File: config.mk
export PLATFORM = ihp-sg13g2
export DESIGN_NAME = keypad_scanner
export DESIGN_NICKNAME = d
export VERILOG_FILES = /design/src/rtl/keypad_pkg.sv /design/src/rtl/keypad_sync.sv /design/src/rtl/keypad_scanner.sv
export SDC_FILE = /design/constraint.sdc
export NUM_CORES = 1
export LEC_CHECK = 0
export BUFFER_PORTS_ARGS = -buffer_cell sg13g2_buf_4
export CAP_MARGIN = 40
export CORE_MARGIN = 24
export CORE_UTILIZATION = 43
export CTS_BUF_LIST = sg13g2_buf_8 sg13g2_buf_16
export DETAILED_ROUTE_END_ITERATION = 10
export RECOVER_POWER = 25
export SKIP_CTS_REPAIR_TIMING = 1
export SLEW_MARGIN = 20
export SYNTH_ARGS = -nofsm -noshare
export SYNTH_HDL_FRONTEND = slang
export SYNTH_SLANG_ARGS = --single-unit
File: constraint.sdc
create_clock -name clk -period 5.1 [get_ports clk]
set_clock_uncertainty 0.15 [all_clocks]
set_input_delay 1.02 -clock clk [delete_from_list [all_inputs] [get_ports clk]]
set_output_delay 1.02 -clock clk [all_outputs]
set_load 0.01 [all_outputs]
File: src/rtl/keypad_pkg.sv
// Shared types, constants and small decode helpers for the 4x3 keypad scanner.
package keypad_pkg;

    localparam int ROW_W     = 4;
    localparam int COL_W     = 3;
    localparam int COL_IDX_W = 2;
    localparam int KEY_W     = 4;

    localparam logic [KEY_W-1:0] KEY_STAR = 4'hA;
    localparam logic [KEY_W-1:0] KEY_HASH = 4'hB;

    typedef enum logic [1:0] {
        ST_SCAN,
        ST_PRESS_DB,
        ST_HOLD,
        ST_RELEASE_DB
    } state_t;

    typedef logic [COL_IDX_W-1:0] col_idx_t;

    // True when exactly one of the active-low rows is pulled down.
    function automatic logic one_row_low(input logic [ROW_W-1:0] rows);
        return $onehot(~rows);
    endfunction

    function automatic logic [1:0] row_index(input logic [ROW_W-1:0] rows);
        logic [1:0] idx;
        idx = 2'd0;
        for (int i = 0; i < ROW_W; i++) begin
            if (!rows[i]) idx = 2'(i);
        end
        return idx;
    endfunction

    function automatic logic [COL_W-1:0] col_drive(input col_idx_t idx);
        return ~(COL_W'(1) << idx);
    endfunction

    function automatic col_idx_t next_col(input col_idx_t idx);
        return (idx == col_idx_t'(COL_W - 1)) ? '0 : idx + 1'b1;
    endfunction

    // Rows 0-2 hold digits 1-9 in reading order; row 3 is *, 0, #.
    function automatic logic [KEY_W-1:0] key_code(input logic [1:0] row, input col_idx_t col);
        logic [KEY_W-1:0] code;
        if (row == 2'd3) begin
            case (col)
                2'd0:    code = KEY_STAR;
                2'd1:    code = 4'd0;
                default: code = KEY_HASH;
            endcase
        end else begin
            code = ({2'b00, row} * 4'd3) + {2'b00, col} + 4'd1;
        end
        return code;
    endfunction

endpackage

File: src/rtl/keypad_sync.sv
// Two-flop synchronizer for asynchronous inputs, with a configurable reset value.
module keypad_sync #(
    parameter int               WIDTH     = 4,
    parameter logic [WIDTH-1:0] RESET_VAL = '1
) (
    input  logic             clk,
    input  logic             reset,
    input  logic [WIDTH-1:0] d,
    output logic [WIDTH-1:0] q
);

    logic [WIDTH-1:0] meta_reg;
    logic [WIDTH-1:0] sync_reg;

    always_ff @(posedge clk or posedge reset) begin
        if (reset) begin
            meta_reg <= RESET_VAL;
            sync_reg <= RESET_VAL;
        end else begin
            meta_reg <= d;
            sync_reg <= meta_reg;
        end
    end

    assign q = sync_reg;

endmodule

File: src/rtl/keypad_scanner.sv
// 4x3 matrix keypad scanner: column scan, press/release debounce and key decode.
module keypad_scanner
    import keypad_pkg::*;
#(
    parameter int SCAN_CYCLES     = 1000,
    parameter int DEBOUNCE_CYCLES = 20000
) (
    input  logic             clk,
    input  logic             reset,
    input  logic [ROW_W-1:0] row_in,
    output logic [COL_W-1:0] col_out,
    output logic [KEY_W-1:0] data,
    output logic             is_pressed,
    output logic             is_star_pressed,
    output logic             is_hash_pressed,
    output logic             key_held
);

    localparam int CNT_SPAN = (SCAN_CYCLES > DEBOUNCE_CYCLES) ? SCAN_CYCLES : DEBOUNCE_CYCLES;
    localparam int CNT_W    = $clog2(CNT_SPAN) + 1;

    localparam logic [CNT_W-1:0] SCAN_LAST = CNT_W'(SCAN_CYCLES - 1);
    localparam logic [CNT_W-1:0] DB_LAST   = CNT_W'(DEBOUNCE_CYCLES - 1);
    localparam logic [CNT_W-1:0] CNT_SAT   = '1;

    logic [ROW_W-1:0] rows_sync;
    state_t           state_reg;
    col_idx_t         col_idx_reg;
    col_idx_t         col_d1_reg;
    col_idx_t         col_d2_reg;
    logic [ROW_W-1:0] sample_reg;
    logic [CNT_W-1:0] scan_cnt_reg;
    logic [CNT_W-1:0] db_cnt_reg;
    logic [COL_W-1:0] col_out_reg;
    logic [KEY_W-1:0] data_reg;
    logic             is_pressed_reg;
    logic             is_star_reg;
    logic             is_hash_reg;
    logic             key_held_reg;
    logic             settled;
    logic [KEY_W-1:0] key_now;

    keypad_sync #(
        .WIDTH     (ROW_W),
        .RESET_VAL ({ROW_W{1'b1}})
    ) u_row_sync (
        .clk   (clk),
        .reset (reset),
        .d     (row_in),
        .q     (rows_sync)
    );

    // rows_sync lags the column drive by the synchronizer depth, so col_d2_reg
    // names the column whose response is currently visible. Row samples are
    // only trusted once that column matches the one being driven.
    assign settled = (col_d2_reg == col_idx_reg);
    assign key_now = key_code(row_index(sample_reg), col_idx_reg);

    always_ff @(posedge clk or posedge reset) begin
        if (reset) begin
            state_reg      <= ST_SCAN;
            col_idx_reg    <= '0;
            col_d1_reg     <= '0;
            col_d2_reg     <= '0;
            sample_reg     <= '1;
            scan_cnt_reg   <= '0;
            db_cnt_reg     <= '0;
            col_out_reg    <= 3'b110;
            data_reg       <= '0;
            is_pressed_reg <= 1'b0;
            is_star_reg    <= 1'b0;
            is_hash_reg    <= 1'b0;
            key_held_reg   <= 1'b0;
        end else begin
            col_d1_reg     <= col_idx_reg;
            col_d2_reg     <= col_d1_reg;
            is_pressed_reg <= 1'b0;
            is_star_reg    <= 1'b0;
            is_hash_reg    <= 1'b0;

            case (state_reg)
                ST_SCAN: begin
                    db_cnt_reg <= '0;
                    if (one_row_low(rows_sync)) begin
                        // Snap back to the column that actually produced this sample.
                        state_reg    <= ST_PRESS_DB;
                        sample_reg   <= rows_sync;
                        col_idx_reg  <= col_d2_reg;
                        col_out_reg  <= col_drive(col_d2_reg);
                        scan_cnt_reg <= '0;
                    end else if (scan_cnt_reg >= SCAN_LAST) begin
                        col_idx_reg  <= next_col(col_idx_reg);
                        col_out_reg  <= col_drive(next_col(col_idx_reg));
                        scan_cnt_reg <= '0;
                    end else if (scan_cnt_reg != CNT_SAT) begin
                        scan_cnt_reg <= scan_cnt_reg + 1'b1;
                    end
                end

                ST_PRESS_DB: begin
                    if (settled) begin
                        if (rows_sync != sample_reg) begin
                            state_reg    <= ST_SCAN;
                            db_cnt_reg   <= '0;
                            scan_cnt_reg <= '0;
                        end else if (db_cnt_reg >= DB_LAST) begin
                            if (key_now == KEY_STAR) begin
                                is_star_reg <= 1'b1;
                            end else if (key_now == KEY_HASH) begin
                                is_hash_reg <= 1'b1;
                            end else begin
                                is_pressed_reg <= 1'b1;
                                data_reg       <= key_now;
                            end
                            key_held_reg <= 1'b1;
                            db_cnt_reg   <= '0;
                            state_reg    <= ST_HOLD;
                        end else if (db_cnt_reg != CNT_SAT) begin
                            db_cnt_reg <= db_cnt_reg + 1'b1;
                        end
                    end
                end

                ST_HOLD: begin
                    if (settled && rows_sync == {ROW_W{1'b1}}) begin
                        state_reg  <= ST_RELEASE_DB;
                        db_cnt_reg <= '0;
                    end
                end

                ST_RELEASE_DB: begin
                    if (settled) begin
                        if (rows_sync != {ROW_W{1'b1}}) begin
                            state_reg  <= ST_HOLD;
                            db_cnt_reg <= '0;
                        end else if (db_cnt_reg >= DB_LAST) begin
                            key_held_reg <= 1'b0;
                            db_cnt_reg   <= '0;
                            scan_cnt_reg <= '0;
                            col_idx_reg  <= next_col(col_idx_reg);
                            col_out_reg  <= col_drive(next_col(col_idx_reg));
                            state_reg    <= ST_SCAN;
                        end else if (db_cnt_reg != CNT_SAT) begin
                            db_cnt_reg <= db_cnt_reg + 1'b1;
                        end
                    end
                end

                default: state_reg <= ST_SCAN;
            endcase
        end
    end

    assign col_out         = col_out_reg;
    assign data            = data_reg;
    assign is_pressed      = is_pressed_reg;
    assign is_star_pressed = is_star_reg;
    assign is_hash_pressed = is_hash_reg;
    assign key_held        = key_held_reg;

endmodule

-- Word level (Yosys, flattened, before mapping)
Cells that the tools add are included.
- flip-flop bits (word level): 63
- latch bits: 0
- bits in writable memories: 0
- memory bits (read-only): 0
- word-level logic and storage cells: 143
- memories kept: 0
- add/sub/neg operators: 8
- $mul: 1
- div/mod/pow operators: 0
- magnitude comparators: 2
- equal/unequal tests: 28
- shifts and indexed selects: 2
- mux-type cells: 68
- bitwise logic cells: 6
- reduce and logical (&&, ||, !) cells: 13
- operator list (kind ; count):
    two-way mux 16 bit ; 15
    one-hot mux 16 bit (4 select lines) ; 1
    one-hot mux 16 bit (3 select lines) ; 1
    adder 16 x 1 -> 16 bit (second input constant) ; 2
    two-way mux 2 bit ; 16
    != test 16 bit (second input constant) ; 2
    two-way mux 1 bit ; 24
    != test 2 bit (second input constant) ; 9
    greater-or-equal comparator 16 x 10 -> 1 bit (second input constant) ; 1
    greater-or-equal comparator 16 x 15 -> 1 bit (second input constant) ; 1
    two-way mux 3 bit ; 5
    AND reduction 7 bit ; 2
    equality test 4 bit (second input constant) ; 3
    AND reduction 6 bit ; 2
    != test 3 bit (second input constant) ; 3
    equality test 2 bit (second input constant) ; 4
    != test 4 bit (second input constant) ; 2
    one-hot mux 2 bit (4 select lines) ; 1
    one-hot mux 4 bit (2 select lines) ; 1
    inverter 3 bit ; 2
    one-hot mux 3 bit (2 select lines) ; 1
    left shift 1 x 2 -> 3 bit (first input constant) ; 2
    AND reduction 5 bit ; 1
    adder 1 x 1 -> 2 bit ; 2
    20 further kinds ; 25

-- Longest topological paths before layout
Gate-level depths: netlist (run 1).
- word-level depth: 14
- depth in mapped cells: 9
- mapped depth without buffers: 6

-- Cells and area by module
A second synthesis (run 1) with hierarchy kept.
- cell total of the unflattened synthesis: 313
- area total of the unflattened synthesis: 5346.6 µm²
- by module, submodules not included (module ; instances ; cells each ; area an instance (µm²) ; seq. area each (µm²)):
    keypad_scanner ; 1 ; 296 ; 4889.4 ; 2351.5
    keypad_sync ; 1 ; 17 ; 457.2 ; 391.9

-- Worst setup path after synthesis (run 1)
Ideal clock, no wire load.
- kind: register to register
- from: register db_cnt_reg[0]
- to: register scan_cnt_reg[4]
- library setup time: 0.117 ns
- arrival time: 1.211 ns
- path slack: 3.622 ns
- stages on the path, launching flop included: 8
- buffers on the path: 1
- cell sequence: dfrbpq_1 -> and4_1 -> nand2_2 -> a221oi_1 -> o21ai_1 -> buf_4 -> nor4_2 -> a21o_1
- cells in the longest elaborated chain, start to end: 3
- RTL lines (element ; RTL line ; text):
    start: declaration ; keypad_scanner.sv:33 ; logic [CNT_W-1:0] db_cnt_reg;
    start signal: assignment ; keypad_scanner.sv:119 ; db_cnt_reg <= db_cnt_reg + 1'b1;
    start signal: assignment ; keypad_scanner.sv:144 ; db_cnt_reg <= db_cnt_reg + 1'b1;
    greater-or-equal comparator 16 x 15 -> 1 bit ; keypad_scanner.sv:136 ; end else if (db_cnt_reg >= DB_LAST) begin
    != test 2 bit (no line) ; -- ;
    AND reduction 7 bit (no line) ; -- ;
    end signal: assignment ; keypad_scanner.sv:96 ; scan_cnt_reg <= scan_cnt_reg + 1'b1;
    end: declaration ; keypad_scanner.sv:32 ; logic [CNT_W-1:0] scan_cnt_reg;
No other way between the ends.
A chain may end at the register's enable or synchronous reset.

==> out/results.txt, run 1 <==
Area leader, netlist -> dfrbpq_1
Multi-input logic area -> 0.00241 sq mm
FF+latch count, synth -> 56
Global Route Metal3 Usage -> 6.73%
Pre-CTS setup slack -> 2.96 ns
Fmax -> 0.484 GHz
Final Hold Slack -> 0.0423 ns
Vias -> 2207
CTS clock-pin slew for the worst setup and hold paths -> 0.03 ns
Final Net Count -> 358
Fin crit period -> 2.07 ns
Fin worst setup slack -> 3.03 ns
Top post-synthesis cells by count -> 56 x dfrbpq_1, 33 x o21ai_1, 28 x nand2_1
Top cell by count, worst path -> buf_1
Post-synth top area share -> 50.6%
Initial Utilization -> 44.1%
Post-synthesis sequential area ratio -> 50.6%
Cell variety after synth -> 34
Routability congestion estimate -> 0.478
DRT Wirelength -> 7970 um
Most crowded layer after global routing -> Metal2
Max Cap Violations -> 0
Nature of the critical path endpoint -> asynchronous set/reset pin
DP Area -> 0.00566 sq mm
First-pass GRT wire length -> 13200 um
Drt wl/cell -> 22.8 um
Switching share of total power -> 26.1%
Largest register FFs -> 15
Routed Antenna Nets -> 0
Vert. Die Dim -> 160 um
Tapcells -> 0
Most numerous cell in the Yosys netlist -> dfrbpq_1
Max-fanout violation count -> 0
Syn Inst Count -> 318
Share of cells above drive strength 1 -> 7.71%
Critical path type -> in2async
Synthesis-to-layout area growth -> 8.19%
Arr. time, crit path -> 1.91 ns
Drt initial violations -> 184
Final worst path period share -> 40.5%
Avg Synthesized Cell Area -> 17.1 sq um
Pint -> 0.964 mW
Comb pwr share -> 27.3%
Detailed Routing Iterations Pass 1 -> 4
Wire length on Metal2 -> 4340 um
Gr usage total -> 4.43%
Metal3 wire len -> 3420 um
CTS Buf Count -> 9
# fillers -> 735
Max stage delay on crit path -> 0.24 ns
Final core utilization -> 47.7%
Post-synth net total -> 324
Main synth FF type -> dfrbpq_1
Via/cell ratio -> 6.31
Sw Pwr -> 0.340 mW
Largest net degree at the start of global routing -> 9
Final Setup Violations -> 0
Outcome -> finished clean
CP required -> 4.94 ns
FF-to-FF Start -> db_cnt_reg[0]$_DFFE_PP0P_
Area contributors post-synth -> dfrbpq_1 51%, mux2_1 5.7%, o21ai_1 5.5%
Hold Path Class -> reg2reg
TritonCTS clock tree -> done
Total grt overflow -> 0
Clock sink count -> 56
P per Cell Area -> 222 mW/mm^2
Die ar. -> 0.0257 sq mm
Critical Path Source -> reset
DRC viols -> 0
Die X-Extent -> 160 um
Max VDD drop -> 2.08 mV
FP Rows -> 29
GR Layer Usage Metal2 -> 11.5%
Final TNS setup -> 0 ns
Clock tree buffer depth -> 2
Final instance area -> 0.00587 sq mm
Placed cell count -> 341
Worst-path maximum fanout -> 8
Boundary Pins -> 17
Final non-filler cell total -> 350
Unrepaired setup endpoints after global routing -> no
Vias in the first global route -> 2187
Hold Vio Cnt, Final -> 0
Slew margin rel. -> 84.0%
Skew-Pair Late Insertion Delay -> 0.18 ns
Startpoint types -> input port
P_leak -> 427 nW
Flop pwr share -> 55.0%
Pwr Total -> 1.30 mW
Final Slew Violations -> 0
Yosys warns -> 1
Area of the core -> 0.0123 sq mm
Metal4 Usage GRT -> 0.0350%
Register Area -> 0.00274 sq mm
H-tree depth -> 3
# port buffers -> 16
Post-DP HPWL -> 5990 um
Ant. Diodes -> 0
Worst hold start -> u_row_sync.meta_reg[2]$_DFF_PP1_
Root Buffer -> buf_8
Cell Chain, Critical Path -> dlygate4sd2_1 > inv_1 > buf_1 > buf_1 > buf_1
Initial antenna violation count -> 0
Clk pwr share -> 17.7%
CP max stage cell -> buf_1
Synthesized area -> 0.00543 sq mm
Worst slew pin tran -> 0.401 ns
Routed wl Metal4 -> 192 um
cells in the final DEF (no fill, tap or decap), drive strengths merged:
master       Yosys  final
xor2             4      4
or4              2      2
nand4            4      4
inv             24     24
nand3            9      9
buf             13     40
or3              2      2
and4             4      4
or2              6      6
and3             2      2
o21ai           33     33
nor2b            7      7
a221oi           5      5
nor2            17     17
dlygate4sd2      0      5
a21o            19     19
nand2           29     29
nand2b           7      7
nor3            10     10
dfrbpq          56     56
xnor2            6      6
a22oi            5      5
mux2            18     18
nor4            10     10
nand3b           1      1
and2             7      7
a21oi           18     18
path summary, 6_finish.rpt:
check,slack [ns],endpoint,depth (start not counted)
max in group clk,3.12,scan_cnt_reg[7]$_DFFE_PP0P_,7
min,0.04,u_row_sync.q[2]$_DFF_PP1_,0
max,3.03,sample_reg[2]$_DFFE_PP1P_,5
max reg2reg,3.12,scan_cnt_reg[7]$_DFFE_PP0P_,7
min in group asynchronous,1.06,db_cnt_reg[2]$_DFFE_PP0P_,2
min reg2reg,0.04,u_row_sync.q[2]$_DFF_PP1_,0
layout make-up:
type                            instances  share of cell area [%]
Clock buffer                            9                    3.62
Sequential cell                        56                    46.7
Multi-Input combinational cell        225                    41.0
Timing Repair Buffer                   36                    6.43
Inverter                               24                    2.23
metal layers:
| layer | vias to the layer above | share of wire [%] |
|---|---|---|
| Metal5 | - | 0.16 |
| Metal4 | 3 | 2.4 |
| Metal3 | 26 | 43 |
| Metal2 | 950 | 55 |
| Metal1 | 1228 | - |
kinds of logic (layout without fill, tap and decap cells):
logic type / Yosys count / in the layout / synth area share, %
and+or+nand+nor: 117 / 117 / 20.4
AOI/OAI and AO/OA: 80 / 80 / 15.3
DFF: 56 / 56 / 50.6
buffers and inverters: 37 / 69 / 4.98
muxes: 18 / 18 / 6.05
xor gates and xnor gates: 10 / 10 / 2.68
power by group through the flow:
stage / clock network [mW] / logic, mW / registers, mW
2_1_floorplan: 0 / 0.298 / 0.712
3_3_place_gp: 0 / 0.351 / 0.723
3_5_place_dp: 0 / 0.357 / 0.724
4_1_cts: 0.236 / 0.358 / 0.719
5_1_grt: 0.254 / 0.402 / 0.725
6_report: 0.230 / 0.357 / 0.717
critical path, delay by kind of cell:
family	cells	cell delay (ns)
buffers and inverters	5	0.89
No activity file was read; power rests on OpenSTA's default activity.
==> inputs of run 2 (changes only) <==
Clock period 5.1 ns to 1.83 ns, I/O delays scaled along.
==> out/results.txt, run 2 (synthesis gave the netlist of run 1 again) <==
Worst path top cell family by delay -> buffers and inverters (unchanged)
Max-fanout violation count -> 0 (unchanged)
Ant. Diodes -> 0 (unchanged)
Most frequent cells in the layout -> 56 x dfrbpq_1, 33 x o21ai_1, 28 x nand2_1, 28 x buf_1, 24 x inv_1 (was 56 x dfrbpq_1, 33 x o21ai_1, 29 x nand2_1, 24 x inv_1, 20 x buf_1)
Final non-filler cell total -> 361 (was 350)
Clock sink count -> 56 (unchanged)
Clock tree buffer depth -> 2 (unchanged)
Routed Antenna Nets -> 0 (unchanged)
Worst slew pin tran -> 0.412 ns (was 0.401 ns)
Final Net Count -> 369 (was 358)
Placed cell count -> 350 (was 341)
CP required -> 1.74 ns (was 4.94 ns)
Hold Path Depth -> 0 (unchanged)
DRC viols -> 0 (unchanged)
Max stage delay on crit path -> 0.23 ns (was 0.24 ns)
P_leak -> 424 nW (was 427 nW)
Drt wl/cell -> 22.4 um (was 22.8 um)
TritonCTS clock tree -> done (unchanged)
Unrepaired setup endpoints after global routing -> no (unchanged)
Initial antenna violation count -> 0 (unchanged)
Total grt overflow -> 0 (unchanged)
Final worst path period share -> 88.6%
Share of cells above drive strength 1 -> 8.86% (was 7.71%)
First-pass GRT wire length -> 13700 um (was 13200 um)
Detailed Routing Iterations Pass 1 -> 4 (unchanged)
Max VDD drop -> 5.57 mV (was 2.08 mV)
# fillers -> 726 (was 735)
Hold Vio Cnt, Final -> 0 (unchanged)
Final Slew Violations -> 0 (unchanged)
Vert. Die Dim -> 160 um (unchanged)
Initial Utilization -> 44.1% (unchanged)
Gr usage total -> 4.56% (was 4.43%)
CP max stage cell -> dfrbpq_1 (was buf_1)
# port buffers -> 16 (unchanged)
Vias -> 2300 (was 2207)
H-tree depth -> 3 (unchanged)
Cell Chain, Critical Path -> nor4_2 > and2_1 > a221oi_1 > buf_2 > o21ai_1 > buf_1 > buf_1 > mux2_2 > nand2_1 (was dlygate4sd2_1 > inv_1 > buf_1 > buf_1 > buf_1)
Skew-Pair Late Insertion Delay -> 0.18 ns (about the same)
Hold EP -> u_row_sync.q[1]$_DFF_PP1_ (was u_row_sync.q[2]$_DFF_PP1_)
Startpoint types -> flip-flop (was input port)
Final TNS setup -> 0 ns (unchanged)
FF-to-FF Start -> db_cnt_reg[5]$_DFFE_PP0P_ (was db_cnt_reg[0]$_DFFE_PP0P_)
Die ar. -> 0.0257 sq mm (unchanged)
Arr. time, crit path -> 1.53 ns (was 1.91 ns)
Hold Path Class -> reg2reg (unchanged)
Metal3 wire len -> 3450 um (was 3420 um)
Nature of the critical path endpoint -> flip-flop (was asynchronous set/reset pin)
Via/cell ratio -> 6.37 (was 6.31)
Boundary Pins -> 17 (unchanged)
Max Cap Violations -> 0 (unchanged)
Routability congestion estimate -> 0.481 (was 0.478)
R2r setup slk -> 0.21 ns (was 3.12 ns)
FP Rows -> 29 (unchanged)
Die X-Extent -> 160 um (unchanged)
CTS clock-pin slew for the worst setup and hold paths -> 0.03 ns (about the same)
Fmax -> 0.617 GHz
Critical path type -> reg2reg (was in2async)
Worst hold start -> u_row_sync.meta_reg[1]$_DFF_PP1_ (was u_row_sync.meta_reg[2]$_DFF_PP1_)
Synthesis-to-layout area growth -> 9.87% (was 8.19%)
P per Cell Area -> 612 mW/mm^2 (was 222 mW/mm^2)
Fin crit period -> 1.62 ns
Top cell by count, worst path -> buf_1 (unchanged)
Vias in the first global route -> 2293 (was 2187)
Wire length on Metal2 -> 4390 um (was 4340 um)
Drt initial violations -> 114 (was 184)
Worst-case reg-to-reg path depth -> 9 (was 7)
CTS Buf Count -> 9 (unchanged)
Tapcells -> 0 (unchanged)
Worst path buffer plus inverter count -> 3 (was 5)
DRT Wirelength -> 8070 um (was 7970 um)
Routed wl Metal4 -> 231 um (was 192 um)
Root Buffer -> buf_8 (unchanged)
Post-DP HPWL -> 6250 um (was 5990 um)
Largest net degree at the start of global routing -> 9 (unchanged)
Final Setup Violations -> 0 (unchanged)
R2R Path End -> scan_cnt_reg[2]$_DFFE_PP0P_ (was scan_cnt_reg[7]$_DFFE_PP0P_)
Largest register FFs -> 15 (unchanged)
Worst-path maximum fanout -> 8 (unchanged)
Slew margin rel. -> 83.6% (was 84.0%)
Outcome -> finished clean (unchanged)
Area of the core -> 0.0123 sq mm (unchanged)
Commonest non-fill, non-tap cell in the layout -> dfrbpq_1 (unchanged)
-- run 2: power by group --
part           internal (mW)  switching [mW]  total, mW
Combinational          0.444           0.563       1.01
Clock                  0.362           0.272      0.634
Sequential              1.90           0.108       2.00
-- run 2: through the flow --
stage	setup slack, ns	power, mW	utilization (%)	area [sq um]	hold slack (ns)
floorplan	0.125	2.81	-	5430	0.0336
global placement	0.177	3.01	46.6	5740	0.0343
detailed placement	0.144	3.04	46.6	5740	0.0348
CTS	0.128	3.68	48.3	5950	0.0436
global route	0.0690	3.87	48.4	5960	0.0472
finish	0.209	3.65	48.4	5960	0.0428
-- run 2: worst max path at each step --
stage                     cells past startpoint  slack, ns                       from                           to
after floorplan                               1       0.12                      reset      col_d1_reg[0]$_DFF_PP0_
after global placement                        8       0.18  db_cnt_reg[0]$_DFFE_PP0P_  scan_cnt_reg[2]$_DFFE_PP0P_
after detailed placement                      8       0.14  db_cnt_reg[0]$_DFFE_PP0P_  scan_cnt_reg[2]$_DFFE_PP0P_
after CTS                                     8       0.13  db_cnt_reg[0]$_DFFE_PP0P_  scan_cnt_reg[2]$_DFFE_PP0P_
after global routing                          7       0.07  u_row_sync.q[3]$_DFF_PP1_  scan_cnt_reg[7]$_DFFE_PP0P_
final                                         9       0.21  db_cnt_reg[5]$_DFFE_PP0P_  scan_cnt_reg[2]$_DFFE_PP0P_
-- run 2: cell type report --
type                            instances  area [sq um]  share of cell area [%]
Clock buffer                            9           212                    3.56
Inverter                               24           131                    2.19
Multi-Input combinational cell        225          2410                    40.5
Sequential cell                        56          2740                    46.0
Timing Repair Buffer                   47           463                    7.76
-- run 2: per-layer routing --
layer | up-vias | share of wire, % | GRT usage (%)
Metal5 | - | 0 | 0
Metal4 | 0 | 2.9 | 0
Metal3 | 36 | 43 | 6.80
Metal2 | 1013 | 54 | 12.0
Metal1 | 1251 | - | -
-- run 2: worst register-to-register path, stage by stage (launching register included) --
cell and delay [ns]:
dfrbpq_1 0.23, nor4_2 0.18, and2_1 0.12, a221oi_1 0.07, buf_2 0.11, o21ai_1 0.11, buf_1 0.18, buf_1 0.14
mux2_2 0.19, nand2_1 0.04
==> inputs of run 3 (changes only) <==
Settings changed: BUFFER_PORTS_ARGS -buffer_cell sg13g2_buf_4 to not set, CELL_PAD_IN_SITES_DETAIL_PLACEMENT set to 0, CELL_PAD_IN_SITES_GLOBAL_PLACEMENT set to 1, DONT_BUFFER_PORTS set to 1, PLACE_DENSITY_LB_ADDON set to 0.1.
==> out/results.txt, run 3 (synthesis gave the netlist of run 1 again) <==
Multi-input logic area -> 0.00241 sq mm (unchanged)
Critical path type -> reg2reg (unchanged)
Final Slew Violations -> 0 (unchanged)
Hold Vio Cnt, Final -> 0 (unchanged)
Drt initial violations -> 120 (was 114)
Vert. Die Dim -> 160 um (unchanged)
Via/cell ratio -> 6.36 (was 6.37)
# fillers -> 715 (was 726)
# port buffers -> 0 (was 16)
Root Buffer -> buf_8 (unchanged)
Hold Path Depth -> 0 (unchanged)
Fin crit period -> 1.65 ns (was 1.62 ns)
Commonest non-fill, non-tap cell in the layout -> dfrbpq_1 (unchanged)
Largest net degree at the start of global routing -> 9 (unchanged)
Synthesis-to-layout area growth -> 5.69% (was 9.87%)
Fmax -> 0.607 GHz (was 0.617 GHz)
FF-to-FF Start -> db_cnt_reg[5]$_DFFE_PP0P_ (unchanged)
Unrepaired setup endpoints after global routing -> no (unchanged)
Max-fanout violation count -> 0 (unchanged)
Worst-case reg-to-reg path depth -> 6 (was 9)
Die X-Extent -> 160 um (unchanged)
Routability congestion estimate -> 0.483 (was 0.481)
Share of cells above drive strength 1 -> 5.78% (was 8.86%)
Hold EP -> u_row_sync.q[2]$_DFF_PP1_ (was u_row_sync.q[1]$_DFF_PP1_)
P per Cell Area -> 635 mW/mm^2 (was 612 mW/mm^2)
Worst slew pin tran -> 0.364 ns (was 0.412 ns)
Final core utilization -> 46.6% (was 48.4%)
Most frequent cells in the layout -> 56 x dfrbpq_1, 33 x o21ai_1, 30 x buf_1, 28 x nand2_1, 24 x inv_1 (was 56 x dfrbpq_1, 33 x o21ai_1, 28 x nand2_1, 28 x buf_1, 24 x inv_1)
Hold Path Class -> reg2reg (unchanged)
Initial Utilization -> 44.1% (unchanged)
Die ar. -> 0.0257 sq mm (unchanged)
Routed Antenna Nets -> 0 (unchanged)
Worst-path maximum fanout -> 7 (was 8)
Total grt overflow -> 0 (unchanged)
Drt wl/cell -> 23.4 um (was 22.4 um)
CTS clock-pin slew for the worst setup and hold paths -> 0.03 ns (about the same)
Max VDD drop -> 6.36 mV (was 5.57 mV)
DRT Wirelength -> 8110 um (was 8070 um)
Final TNS setup -> 0 ns (unchanged)
Register Area -> 0.00274 sq mm (unchanged)
Skew-Pair Late Insertion Delay -> 0.17 ns (was 0.18 ns)
Max Cap Violations -> 0 (unchanged)
Boundary Pins -> 17 (unchanged)
Final Net Count -> 354 (was 369)
Vias -> 2200 (was 2300)
Final Setup Violations -> 0 (unchanged)
Vias in the first global route -> 2300 (was 2293)
CTS Buf Count -> 9 (unchanged)
Detailed Routing Iterations Pass 1 -> 4 (unchanged)
Largest register FFs -> 15 (unchanged)
Outcome -> finished clean (unchanged)
Final worst path period share -> 90.0% (was 88.6%)
Startpoint types -> flip-flop (unchanged)
TritonCTS clock tree -> done (unchanged)
Worst hold start -> u_row_sync.meta_reg[2]$_DFF_PP1_ (was u_row_sync.meta_reg[1]$_DFF_PP1_)
Clock sink count -> 56 (unchanged)
R2R Path End -> col_idx_reg[0]$_DFFE_PP0P_ (was scan_cnt_reg[2]$_DFFE_PP0P_)
DRC viols -> 0 (unchanged)
R2r setup slk -> 0.18 ns (was 0.21 ns)
H-tree depth -> 3 (unchanged)
Nature of the critical path endpoint -> flip-flop (unchanged)
Post-DP HPWL -> 6220 um (was 6250 um)
Ant. Diodes -> 0 (unchanged)
First-pass GRT wire length -> 13600 um (was 13700 um)
Initial antenna violation count -> 0 (unchanged)
Arr. time, crit path -> 1.55 ns (was 1.53 ns)
Tapcells -> 0 (unchanged)
Clock tree buffer depth -> 2 (unchanged)
Pwr Total -> 3.64 mW (was 3.65 mW)
Gr usage total -> 4.52% (was 4.56%)
Area of the core -> 0.0123 sq mm (unchanged)
P_leak -> 437 nW (was 424 nW)
FP Rows -> 29 (unchanged)
CP required -> 1.73 ns (was 1.74 ns)
Slew margin rel. -> 85.5% (was 83.6%)
==> run 3: cell count changes in the layout (fill, tap and decap cells not counted) <==
cell | previous run | this run
buf_4 | 11 | 0
dlygate4sd2_1 | 5 | 0
buf_1 | 28 | 30
buf_2 | 3 | 2
==> run 3: critical path, stage by stage, from the launching register on <==
cell	delay, ns
dfrbpq_1	0.23
nor4_2	0.19
nand2_1	0.08
o21ai_1	0.21
nor2_1	0.13
a22oi_1	0.30
mux2_1	0.23
==> run 3: power breakdown <==
group          internal, mW  switching (mW)  total (mW)
clock network         0.362           0.272       0.634
logic                 0.418           0.576       0.994
registers              1.90           0.114        2.01
total                  2.68           0.962        3.64
==> run 3: area by class of cell <==
class,instances,area share [%]
multi-input cells,225,42.1
flip-flops and latches,56,47.8
inverters,24,2.28
clock buffers,9,3.70
repair buffers,32,4.11
==> run 3: worst max-delay path by stage <==
stage	cells past startpoint	to	start	slack, ns
after floorplan	1	col_d1_reg[0]$_DFF_PP0_	reset	0.12
after global placement	6	col_idx_reg[0]$_DFFE_PP0P_	db_cnt_reg[5]$_DFFE_PP0P_	0.22
after detailed placement	6	col_idx_reg[1]$_DFFE_PP0P_	db_cnt_reg[5]$_DFFE_PP0P_	0.18
after CTS	6	col_idx_reg[0]$_DFFE_PP0P_	db_cnt_reg[5]$_DFFE_PP0P_	0.17
after global routing	6	col_idx_reg[0]$_DFFE_PP0P_	db_cnt_reg[5]$_DFFE_PP0P_	0.05
final	6	col_idx_reg[0]$_DFFE_PP0P_	db_cnt_reg[5]$_DFFE_PP0P_	0.18
==> run 3: metal layers <==
metal | vias to the layer above | global-route usage (%) | routed length (um) | part of all wire, %
Metal1 | 1217 | - | - | -
Metal2 | 967 | 10.4 | 4000 | 49
Metal3 | 16 | 7.95 | 3990 | 49
Metal4 | 0 | 0 | 123 | 1.5
Metal5 | - | 0 | 0 | 0
==> run 3: per-stage QoR <==
stage                     instance area [sq um]  setup slack, ns  hold slack [ns]  std cells
final                                      5730            0.183           0.0424        346
after global routing                       5730           0.0482           0.0479        346
after CTS                                  5740            0.170           0.0429        346
after detailed placement                   5520            0.185           0.0342        337
after global placement                     5520            0.225           0.0345        337
after floorplan                            5430            0.125           0.0336        318
